<file path="config.mk">
export PLATFORM = ihp-sg13g2
export DESIGN_NAME = ahb_rr_arbiter
export DESIGN_NICKNAME = d
export VERILOG_FILES = /design/src/rtl/ahb_rr_arbiter.sv
export SDC_FILE = /design/constraint.sdc
export NUM_CORES = 1
export LEC_CHECK = 0
export BUFFER_PORTS_ARGS = -buffer_cell sg13g2_buf_2
export CAP_MARGIN = 10
export CORE_UTILIZATION = 45
export DETAILED_ROUTE_END_ITERATION = 6
export HOLD_SLACK_MARGIN = 0.05
export PLACE_DENSITY_LB_ADDON = 0.15
export SLEW_MARGIN = 25
export SYNTH_ARGS = -nofsm -noshare
export SYNTH_HDL_FRONTEND = slang
export SYNTH_SLANG_ARGS = --single-unit
</file>
<file path="constraint.sdc">
create_clock -name hclk -period 1.35 [get_ports hclk]
set_clock_uncertainty 0.1 [all_clocks]
set_input_delay 0.27 -clock hclk [delete_from_list [all_inputs] [get_ports hclk]]
set_output_delay 0.27 -clock hclk [all_outputs]
set_load 0.02 [all_outputs]
</file>
<file path="src/rtl/ahb_rr_arbiter.sv">
// Two-master AHB arbiter onto one slave port.
// Round-robin or fixed priority, one pending request per master.
module ahb_rr_arbiter #(
  parameter bit RR_EN = 1'b1
) (
  input  logic        hclk,
  input  logic        hresetn,
  input  logic        hsel_m0,
  input  logic        hsel_m1,
  input  logic [31:0] hmaster_m0,
  input  logic [31:0] hmaster_m1,
  input  logic [31:0] haddr_m0,
  input  logic [31:0] haddr_m1,
  input  logic [2:0]  hsize_m0,
  input  logic [2:0]  hsize_m1,
  input  logic        hwrite_m0,
  input  logic        hwrite_m1,
  input  logic [31:0] hwdata_m0,
  input  logic [31:0] hwdata_m1,
  output logic [31:0] hrdata_m0,
  output logic [31:0] hrdata_m1,
  output logic        hready_m0,
  output logic        hready_m1,
  output logic        hresp_m0,
  output logic        hresp_m1,
  output logic        hsel_s,
  output logic [31:0] hmaster_s,
  output logic [31:0] haddr_s,
  output logic [2:0]  hsize_s,
  output logic        hwrite_s,
  output logic [31:0] hwdata_s,
  input  logic [31:0] hrdata_s,
  input  logic        hready_s,
  input  logic        hresp_s,
  output logic [1:0]  grant
);

  typedef enum logic [1:0] {IDLE, ADDR, DATA} state_t;

  typedef struct packed {
    logic [31:0] master;
    logic [31:0] addr;
    logic [2:0]  size;
    logic        write;
  } req_t;

  state_t     state;
  logic [1:0] gnt;
  logic [1:0] pend;
  logic       last_m1;
  req_t       buf0;
  req_t       buf1;
  req_t       cur;

  logic       in_data;
  logic [1:0] cap;
  logic [1:0] done;
  logic [1:0] pend_n;
  logic [1:0] win;

  assign grant   = gnt;
  assign in_data = (state == DATA);

  always_comb begin
    hready_m0 = (in_data && gnt[0]) ? hready_s : !pend[0];
    hready_m1 = (in_data && gnt[1]) ? hready_s : !pend[1];
    hresp_m0  = in_data && gnt[0] && hresp_s;
    hresp_m1  = in_data && gnt[1] && hresp_s;
    hrdata_m0 = (in_data && gnt[0]) ? hrdata_s : 32'h0;
    hrdata_m1 = (in_data && gnt[1]) ? hrdata_s : 32'h0;
  end

  // A completing master may re-request in the same cycle.
  always_comb begin
    cap    = {hsel_m1 & hready_m1, hsel_m0 & hready_m0};
    done   = (in_data && hready_s) ? gnt : 2'b00;
    pend_n = cap | (pend & ~done);
    win    = pend_n;
    if (&pend_n) begin
      if (RR_EN) win = last_m1 ? 2'b01 : 2'b10;
      else       win = 2'b01;
    end
  end

  always_comb begin
    cur = '0;
    unique case (1'b1)
      gnt[0]:  cur = buf0;
      gnt[1]:  cur = buf1;
      default: cur = '0;
    endcase
  end

  always_comb begin
    hsel_s    = (state == ADDR);
    hmaster_s = cur.master;
    haddr_s   = cur.addr;
    hsize_s   = cur.size;
    hwrite_s  = cur.write;
    hwdata_s  = 32'h0;
    if (in_data) hwdata_s = gnt[1] ? hwdata_m1 : hwdata_m0;
  end

  always_ff @(posedge hclk or negedge hresetn) begin
    if (!hresetn) begin
      state   <= IDLE;
      gnt     <= 2'b00;
      pend    <= 2'b00;
      last_m1 <= 1'b0;
      buf0    <= '0;
      buf1    <= '0;
    end else begin
      pend <= pend_n;
      if (cap[0]) buf0 <= {hmaster_m0, haddr_m0, hsize_m0, hwrite_m0};
      if (cap[1]) buf1 <= {hmaster_m1, haddr_m1, hsize_m1, hwrite_m1};
      unique case (state)
        IDLE: begin
          if (|pend_n) begin
            state   <= ADDR;
            gnt     <= win;
            last_m1 <= win[1];
          end
        end
        ADDR: state <= DATA;
        DATA: begin
          if (hready_s) begin
            if (|(pend_n & ~gnt)) begin
              state   <= ADDR;
              gnt     <= ~gnt;
              last_m1 <= gnt[0];
            end else begin
              state <= IDLE;
              gnt   <= 2'b00;
            end
          end
        end
        default: state <= IDLE;
      endcase
    end
  end

endmodule

</file>
==> reports/metrics.yaml, run 1 <==
synth.avg_cell_area_um2: 19.4
io_pins: 409
clock-sinks: 143
critPathKind: "reg -> out"
n_antenna_cell: 0
drc: 0
hold_path.class: "in -> reg"
synth.distinct_cells: 22
wl_metal2_um: 29500
syn_to_final_growth_pct: 91.0
power_mw: 27.7
slew_headroom_pct: 89.3
p_leak_nw: 597
gp_congestion: 0.693
cap_violations: 0
initial_core_util_pct: 46.5
drive_gt1_share_pct: 45.6
drt-total-wl_um: 55100
htreeDepth: 5
fin_crit_sh_pct: 116
endpoint_kind: "output port"
core_region_area_um2: 28300
cp.required_ns: 0.98
fmax_ghz: 0.638
nWellTaps: 0
postSynthNetCount: 915
failed_checks: "fanout limit, setup timing"
dr.first_iter.drc_count: 722
cts_max_path_buffers: 3
dr_wl_metal4_um: 4460
worstMarginPinSlew_ns: 0.268
hpwl_um: 30500
die_w_um: 206
rows: 44
arrival_ns: 1.20
syn-cell-area_um2: 13200
slew_viol_final: 0
cts_root_buf: "buf_8"
yosysSeqAreaShare_pct: 53.2
die-area_um2: 42500
clk_latency_ns: 0.36
antenna_found_initial: 0
portBuffers: 408
grt_pass1_vias: 8470
ys_ff_latch: 143
routed_via_density: 6.30
finalHoldViolCount: 0
yosysWarnings: 1
post-place-ws_ns: 0.0190
drv_fanout: 1
fin_crit_ns: 1.57
vias: 8852
die_y_um: 206
rsz0062_at_grt: "true"
start_kind: "register"
setup_viol: 300
grt_max_degree: 17
grt.total_usage_pct: 14.7
detail-route-antenna-nets: 0
grt_pass1_wl_um: 68900
setup_ws_ns: -0.217
clk_pin_slew_ns: 0.03
cts_buffers: 49
vdd_drop_max_mv: 16.7
wl_metal3_um: 21200
status: "finished, violations left"
nNetsFinal: 1629
grt-ovfl-total: 0
crit_fanout: 8
pwr_density_cell_nw_per_um2: 1100
drt_pass1_iterations: 5
cts_tree: "done"
detail_route.wl_per_cell_um: 39.3
synthCells: 677
==> worst max-delay path: stages, from the launching register on <==
cell and delay [ns]:
dfrbpq_2 0.24, buf_8 0.11, buf_8 0.08, buf_8 0.08, a22oi_1 0.15, inv_2 0.07, buf_8 0.09
==> what timing repair did <==
| action | CTS | global route |
|---|---|---|
| setup endpoints to repair | 169 | 288 |
| gates resized for setup | 213 | 170 |
| cloned | 0 | 0 |
| setup buffers | 29 | 31 |
| hold endpoints to repair | 137 | 0 |
| hold buffers | 137 | 0 |
| pin swaps | 69 | 32 |
==> state kept, by name, indices dropped and copies added (netlist names) <==
signal	cells
buf0	68
buf1	68
grant	2
pend	2
state	2
last_m1	1
==> path summary, 6_finish.rpt <==
path	from	end	slack (ns)	cells past startpoint
worst max register to register	grant[1]	buf1[57]	-0.14	8
worst min-delay path	hsel_m1	pend[1]	0.07	3
worst min register to register	buf0[3]	buf0[3]	0.22	1
worst max-delay path	grant[0]	haddr_s[16]	-0.22	6
max in group asynchronous	hresetn	buf1[39]	0.61	3
min in group asynchronous	hresetn	buf1[58]	0.18	2
==> layout by cell type (no fill, tap or decap), drive strengths merged <==
cell / instances
nand2: 67
nor3: 1
a21o: 5
or2: 3
a22oi: 72
o21ai: 6
a21oi: 34
dlygate4sd3: 137
and2: 66
nand3: 1
nand3b: 2
a221oi: 1
nor2b: 4
dfrbpq: 143
mux2: 138
nor2: 7
nand2b: 2
inv: 88
buf: 627
==> cells in the mapped netlist (all sizes together) <==
cell type / count / area [um^2]
nand3b: 2 / 25.4
or2: 3 / 27.2
nor2: 7 / 50.8
nor3: 1 / 9.07
buf: 52 / 775
nand2b: 2 / 18.1
mux2: 138 / 2500
a22oi: 72 / 781
dfrbpq: 143 / 7010
inv: 73 / 397
nand2: 67 / 486
a221oi: 1 / 14.5
nor2b: 4 / 36.3
o21ai: 6 / 54.4
a21oi: 34 / 308
a21o: 5 / 63.5
and2: 66 / 599
nand3: 1 / 9.07
==> per-stage QoR <==
stage	instance area [um^2]	std cells	utilization (%)	setup TNS, ns	hold WS [ns]
floorplan	13200	677	-	0	0.197
detailed placement	17300	1151	61.0	0	0.211
global route	25100	1404	88.7	-52.30	0.0685
finish	25100	1404	88.7	-33.17	0.0696
CTS	23400	1381	82.5	-22.85	0.0564
global placement	17300	1151	61.0	0	0.209
==> cell families after synthesis <==
| kind of cell | after synthesis | synth area share (%) |
|---|---|---|
| compound gates | 118 | 9.28 |
| mux | 138 | 19.0 |
| buf+inv | 125 | 8.90 |
| simple gates | 153 | 9.58 |
| flops | 143 | 53.2 |
==> power breakdown <==
group | internal (mW) | switching [mW]
Combinational | 7.33 | 5.51
Sequential | 8.63 | 1.01
Clock | 3.55 | 1.68
==> final cells by class <==
cell class / count / area, um^2
Clock inverter: 15 / 81.6
Timing Repair Buffer: 715 / 11000
Fill cell: 665 / 3200
Inverter: 73 / 445
Sequential cell: 143 / 7010
Clock buffer: 49 / 1500
Multi-Input combinational cell: 409 / 5130
==> routing by layer <==
layer   up-vias  part of all wire, %  GRT usage [%]
Metal4        4                  8.1          0.701
Metal5        -                0.024              0
Metal3      584                   38           21.1
Metal1     3873                    -              -
Metal2     4391                   53           38.8
(Power assumes the default switching activity.)
==> run 2, diff against run 1 <==
--- a/config.mk
+++ b/config.mk
@@ -9,2 +9,3 @@
 export CAP_MARGIN = 10
+export CORE_ASPECT_RATIO = 0.8
 export CORE_UTILIZATION = 45
==> constraint.sdc (replaced) <==
create_clock -name hclk -period 1.35 [get_ports hclk]
set_clock_uncertainty 0.1 [all_clocks]
set_input_delay 0.0675 -clock hclk [delete_from_list [all_inputs] [get_ports hclk]]
set_output_delay 0.0675 -clock hclk [all_outputs]
set_load 0.02 [all_outputs]
==> reports/metrics.yaml, run 2 (synthesis results as in run 1) <==
status: "finished, violations left"
failed_checks: "fanout limit, setup timing"
vias: 8363  # -5.5%
wl_metal3_um: 19000  # -10%
drt-total-wl_um: 50100  # -9.1%
fmax_ghz: 0.676  # +5.8%
grt_max_degree: 17  # unchanged
nWellTaps: 0  # unchanged
htreeDepth: 5  # unchanged
cap_violations: 0  # unchanged
clk_pin_slew_ns: 0.03  # about the same
nNetsFinal: 1615  # -0.86%
vdd_drop_max_mv: 18.5  # +11%
detail_route.wl_per_cell_um: 36.0  # -8.2%
reg2reg_depth: 9  # +1
rows: 40  # -9.1%
critPathKind: "reg -> out"
die-area_um2: 42500  # +0.17%
wl_metal2_um: 28000  # -4.9%
fin_crit_sh_pct: 110  # -6.4 points
slew_viol_final: 0  # unchanged
finalHoldViolCount: 0  # unchanged
fin_tns_setup_ns: -9.36  # +23.81 ns
rsz0062_at_grt: "true"
holdPathStages: 3  # unchanged
detail-route-antenna-nets: 0  # unchanged
hpwl_um: 30600  # +0.14%
drc: 0  # unchanged
io_pins: 409  # unchanged
initial_core_util_pct: 45.7  # -0.76 points
p_leak_nw: 636  # +6.6%
syn_to_final_growth_pct: 83.7
cp_top_family: "buffers and inverters"
grt-ovfl-total: 0  # unchanged
start_kind: "register"
crit_fanout: 7  # -1
hold_path.class: "in -> reg"
clock-sinks: 143  # unchanged
cts_buffers: 49  # unchanged
setup_viol: 167  # -44%
cp_common_cell: "buf_8"
portBuffers: 408  # unchanged
n_antenna_cell: 0  # unchanged
core_region_area_um2: 28800  # +1.7%
slew_headroom_pct: 89.7  # +0.38 points
r2r_slack_ns: -0.08  # +0.06 ns
grt_pass1_vias: 8203  # -3.2%
arrival_ns: 1.31  # +0.11 ns
grt.total_usage_pct: 13.7  # -0.95 points
gp_congestion: 0.628  # -9.3%
die_w_um: 226  # +9.8%
dr.first_iter.drc_count: 680  # -5.8%
cp_cell_sequence: "buf_2, nand2b_2, buf_1, nor2_2, buf_8, buf_8, and2_2, buf_8"
cts_max_path_buffers: 3  # unchanged
fin_crit_ns: 1.48  # -0.0864 ns
cts_root_buf: "buf_8"
pwr_density_cell_nw_per_um2: 1070  # -2.9%
min_from: "hmaster_m1[23]"
max_stage_delay_ns: 0.17  # -0.07 ns
finalInstanceArea_um2: 24200  # -3.8%
drive_gt1_share_pct: 45.0  # -0.62 points
holdPathEnd: "buf1[59]"
r2r_end: "buf1[49]"
cp.required_ns: 1.18  # +0.20 ns
drt_pass1_iterations: 4  # -1
layout_commonest_cell: "buf_2"
slowest_stage: "dfrbpq_1"
dr_wl_metal4_um: 3030  # -32%
antenna_found_initial: 0  # unchanged
clk_latency_ns: 0.36  # about the same
top_regs: "buf0 (68), buf1 (68)"
cts_tree: "done"
most-common-layout-cells: "buf_2 (347), buf_8 (168), dlygate4sd3_1 (142), dfrbpq_1 (140), mux2_1 (137)"
drv_fanout: 1  # unchanged
r2r_start: "state[0]"
cp.buffers_inverters: 5  # unchanged
endpoint_kind: "output port"
routed_via_density: 6.02  # -4.6%
hold-worst-slack_ns: 0.158  # +0.0882 ns
place_area_um2: 17100  # -1.3%
grt_pass1_wl_um: 65900  # -4.3%
worstMarginPinSlew_ns: 0.259  # -0.00965 ns
setup_ws_ns: -0.130  # +0.0864 ns
die_y_um: 188  # -8.8%
## run 2: what timing repair did
item / in CTS / in global routing
hold buffers: 142 / 0
resized for setup: 209 / 126
pin swaps: 57 / 29
setup buffers: 24 / 25
setup endpoints to repair: 164 / 253
endpoints found under the hold margin: 155 / 0
gates cloned: 0 / 0
## run 2: layer usage
layer,vias to the layer above,track usage (%),share of wire [%]
Metal5,-,0,0.014
Metal4,2,0.715,6.0
Metal3,395,19.8,38
Metal2,4133,36.0,56
Metal1,3833,-,-
## run 2: how the worst max path moves through the flow
stage,end,cells after the start,start
global route,hrdata_m0[11],8,state[0]
CTS,hrdata_m1[24],8,state[0]
finish,hrdata_m0[11],8,state[0]
global placement,hmaster_s[2],7,grant[0]
floorplan,buf1[47],8,grant[1]
detailed placement,hrdata_m1[26],8,state[1]
## run 2: cell type report
cell class                      count  area [um^2]
Clock buffer                       49         1500
Fill cell                         870         4620
Timing Repair Buffer              701         9950
Clock inverter                     15         81.6
Sequential cell                   143         7010
Inverter                           73          408
Multi-Input combinational cell    409         5230
## run 2: metrics by stage
stage	setup slack [ns]	std cells	power, mW	util (%)
2_1_floorplan	0.0307	677	14.0	-
3_3_place_gp	0.0230	1137	16.8	59.2
3_5_place_dp	-0.00310	1140	16.9	59.2
4_1_cts	-0.0990	1368	23.9	79.4
5_1_grt	-0.212	1390	26.8	84.0
6_report	-0.130	1390	25.9	84.0
## run 2: worst min-delay path: stages
cell and delay, ns:
dlygate4sd3_1 0.34, buf_2 0.07, mux2_1 0.08
## run 2: where the power goes
| part | switching, mW | internal [mW] |
|---|---|---|
| registers | 0.829 | 8.63 |
| logic | 5.12 | 6.16 |
| clock network | 1.60 | 3.54 |
| total | 7.55 | 18.3 |
==> run 3, diff against run 2 <==
- ABC_AREA: not set -> 1
==> reports/metrics.yaml, run 3 <==
gp_congestion: 0.578  # -8.0%
power_mw: 26.9  # +4.0%
slew_headroom_pct: 89.9  # +0.18 points
n_antenna_cell: 0  # unchanged
hold_path.class: "in -> reg"
crit_fanout: 8  # +1
place_area_um2: 17500  # +2.5%
cts_tree: "done"
hpwl_um: 31400  # +2.6%
pwr_density_cell_nw_per_um2: 1070  # +0.42%
p_int_mw: 18.3  # -0.24%
ys_ff_latch: 143  # unchanged
grt_max_degree: 17  # unchanged
die-area_um2: 42700  # +0.30%
fin_crit_ns: 1.43  # -0.0470 ns
ys_top_cells_by_area: "dfrbpq_1 (53%), mux2_1 (9.3%), nor2_1 (7.5%)"
cts_root_buf: "buf_8"
detail_route.wl_per_cell_um: 34.6  # -4.0%
most-common-layout-cells: "buf_2 (399), inv_1 (151), dlygate4sd3_1 (140), dfrbpq_1 (139)"
synth.avg_cell_area_um2: 15.5  # -20%
pwr-share-clk_pct: 19.2  # -0.7 points
n_fill_cell: 773  # -11%
worstMarginPinSlew_ns: 0.254  # -0.00451 ns
setup_viol: 53  # -68%
antenna_found_initial: 0  # unchanged
yosys_most_used_dff: "dfrbpq_1"
drive_gt1_share_pct: 47.7  # +2.7 points
p_leak_nw: 602  # -5.5%
yosysWarnings: 1  # unchanged
grt_pass1_wl_um: 67200  # +2.0%
htreeDepth: 5  # unchanged
final_core_util_pct: 86.7  # +2.8 points
cp.required_ns: 1.18  # about the same
multi_input_area_um2: 5520  # +5.6%
drt-total-wl_um: 54800  # +9.5%
detail-route-antenna-nets: 0  # unchanged
grt_pass1_vias: 8700  # +6.1%
routed_via_density: 5.99  # -0.36%
rsz0062_at_grt: "true"
clk_latency_ns: 0.36  # about the same
cts_max_path_buffers: 3  # unchanged
seq_area_um2: 7010  # about the same
critPathKind: "reg -> out"
fmax_ghz: 0.698  # +3.3%
yosysTopAreaCellShare_pct: 53.0  # -0.20 points
switching_share_pct: 32.0  # +2.9 points
synth.most_common_cell: "dfrbpq_1"
instances_no_fill: 1585  # +14%
failed_checks: "fanout limit, setup timing"
top_regs: "buf0 (68), buf1 (68)"
yosysSeqAreaShare_pct: 53.0  # -0.20 points
finalInstanceArea_um2: 25000  # +3.5%
syn-cell-area_um2: 13200  # +0.36%
dp.cells: 1328  # +16%
yosys.area.top_type: "dfrbpq_1"
nWellTaps: 0  # unchanged
io_pins: 409  # unchanged
setup_ws_ns: -0.0834  # +0.0470 ns
endpoint_kind: "output port"
syn_to_final_growth_pct: 89.6
layout_commonest_cell: "buf_2"
nNetsFinal: 1810  # +12%
portBuffers: 408  # unchanged
drc: 0  # unchanged
finalHoldViolCount: 0  # unchanged
cts_buffers: 49  # unchanged
drv_fanout: 1  # unchanged
status: "finished, violations left"
postSynthNetCount: 1092  # +19%
initial_core_util_pct: 45.7  # +0.048 points
clock-sinks: 143  # unchanged
drt_pass1_iterations: 5  # +1
synth.distinct_cells: 23  # +4.5%
slew_viol_final: 0  # unchanged
start_kind: "register"
grt.total_usage_pct: 13.7  # +0.023 points
clk_pin_slew_ns: 0.03  # about the same
die_y_um: 188  # +0.15%
arrival_ns: 1.27  # -0.04 ns
core_region_area_um2: 28900  # +0.25%
die_w_um: 227  # +0.15%
synthCells: 854  # +26%
fin_crit_sh_pct: 106  # -3.5 points
rows: 40  # unchanged
p_sw_mw: 8.62  # +14%
post-place-ws_ns: 0.0458  # +0.0489 ns
dr.first_iter.drc_count: 861  # +27%
vdd_drop_max_mv: 23.7  # +28%
power_frac_comb_pct: 46.7  # +3.1 points
cap_violations: 0  # unchanged
p_seq_share_pct: 34.0  # -2.5 points
grt-ovfl-total: 0  # unchanged
hold-worst-slack_ns: 0.157  # -0.000472 ns
vias: 9502  # +14%
ys_top_cells_by_count: "dfrbpq_1 (143), inv_1 (138), nor2_1 (136)"
fin_tns_setup_ns: -1.55  # +7.81 ns
run 3: changes by cell type in the layout (fill, tap and decap cells not counted), sizes merged, moves of 2 or more:
cell / before / now
a21o: 5 / 0
a21oi: 34 / 101
a22oi: 72 / 0
and2: 66 / 0
buf: 608 / 632
dlygate4sd3: 142 / 140
inv: 88 / 155
mux2: 138 / 68
nand2: 67 / 90
nand3: 1 / 9
nor2: 7 / 138
o21ai: 6 / 100
or2: 3 / 0
run 3: cells by family after synthesis:
kind of cell | share of synthesized area, %
simple gates | 14.1
compound gates | 13.8
buf+inv | 9.73
flops | 53.0
mux | 9.34
run 3: routing by layer:
| layer | part of all wire [%] | vias up | track usage [%] | wire [um] |
|---|---|---|---|---|
| Metal5 | 0.18 | - | 0 | 97 |
| Metal4 | 8.0 | 8 | 0.724 | 4410 |
| Metal3 | 35 | 565 | 18.9 | 19400 |
| Metal2 | 56 | 4645 | 37.4 | 31000 |
| Metal1 | - | 4284 | - | - |
run 3: power by group through the flow:
stage	registers [mW]	clock network, mW	logic [mW]
after floorplan	8.92	0	4.87
after global placement	9.03	0	7.97
after detailed placement	9.06	0	8.05
after CTS	9.05	5.08	9.74
after global routing	9.26	5.34	13.2
final	9.16	5.18	12.6
run 3: final timing paths:
check                                 start       endpoint  slack [ns]  depth (start not counted)
worst max-delay path               state[1]  hrdata_m0[14]       -0.08                          7
worst min-delay path            hsize_m0[1]        buf0[2]        0.16                          4
worst max register to register     state[1]       buf0[57]       -0.03                         12
worst min register to register     buf0[32]       buf0[32]        0.20                          2
max in group asynchronous           hresetn       buf0[26]        0.30                          4
min in group asynchronous           hresetn        buf0[5]        0.27                          2
run 3: timing repair:
action / 4_1_cts / 5_1_grt
setup endpoints to repair: 156 / 268
hold buffers: 141 / 0
setup buffers: 19 / 40
gates resized for setup: 171 / 278
pin swaps: 24 / 39
endpoints found under the hold margin: 149 / 0
run 3: worst max-delay path: stages (launching register included):
cell and delay [ns]:
dfrbpq_2 0.19, buf_2 0.08, nand3_1 0.10, buf_2 0.14, buf_8 0.11, buf_16 0.09
nor2_2 0.09, buf_8 0.10
run 3: layout make-up:
cell class	count	area share (%)
clock buffer	49	6.01
clock inverter	15	0.326
inverter	140	3.17
multi-input combinational	514	22.1
sequential	143	28.0
timing repair buffer	724	40.4
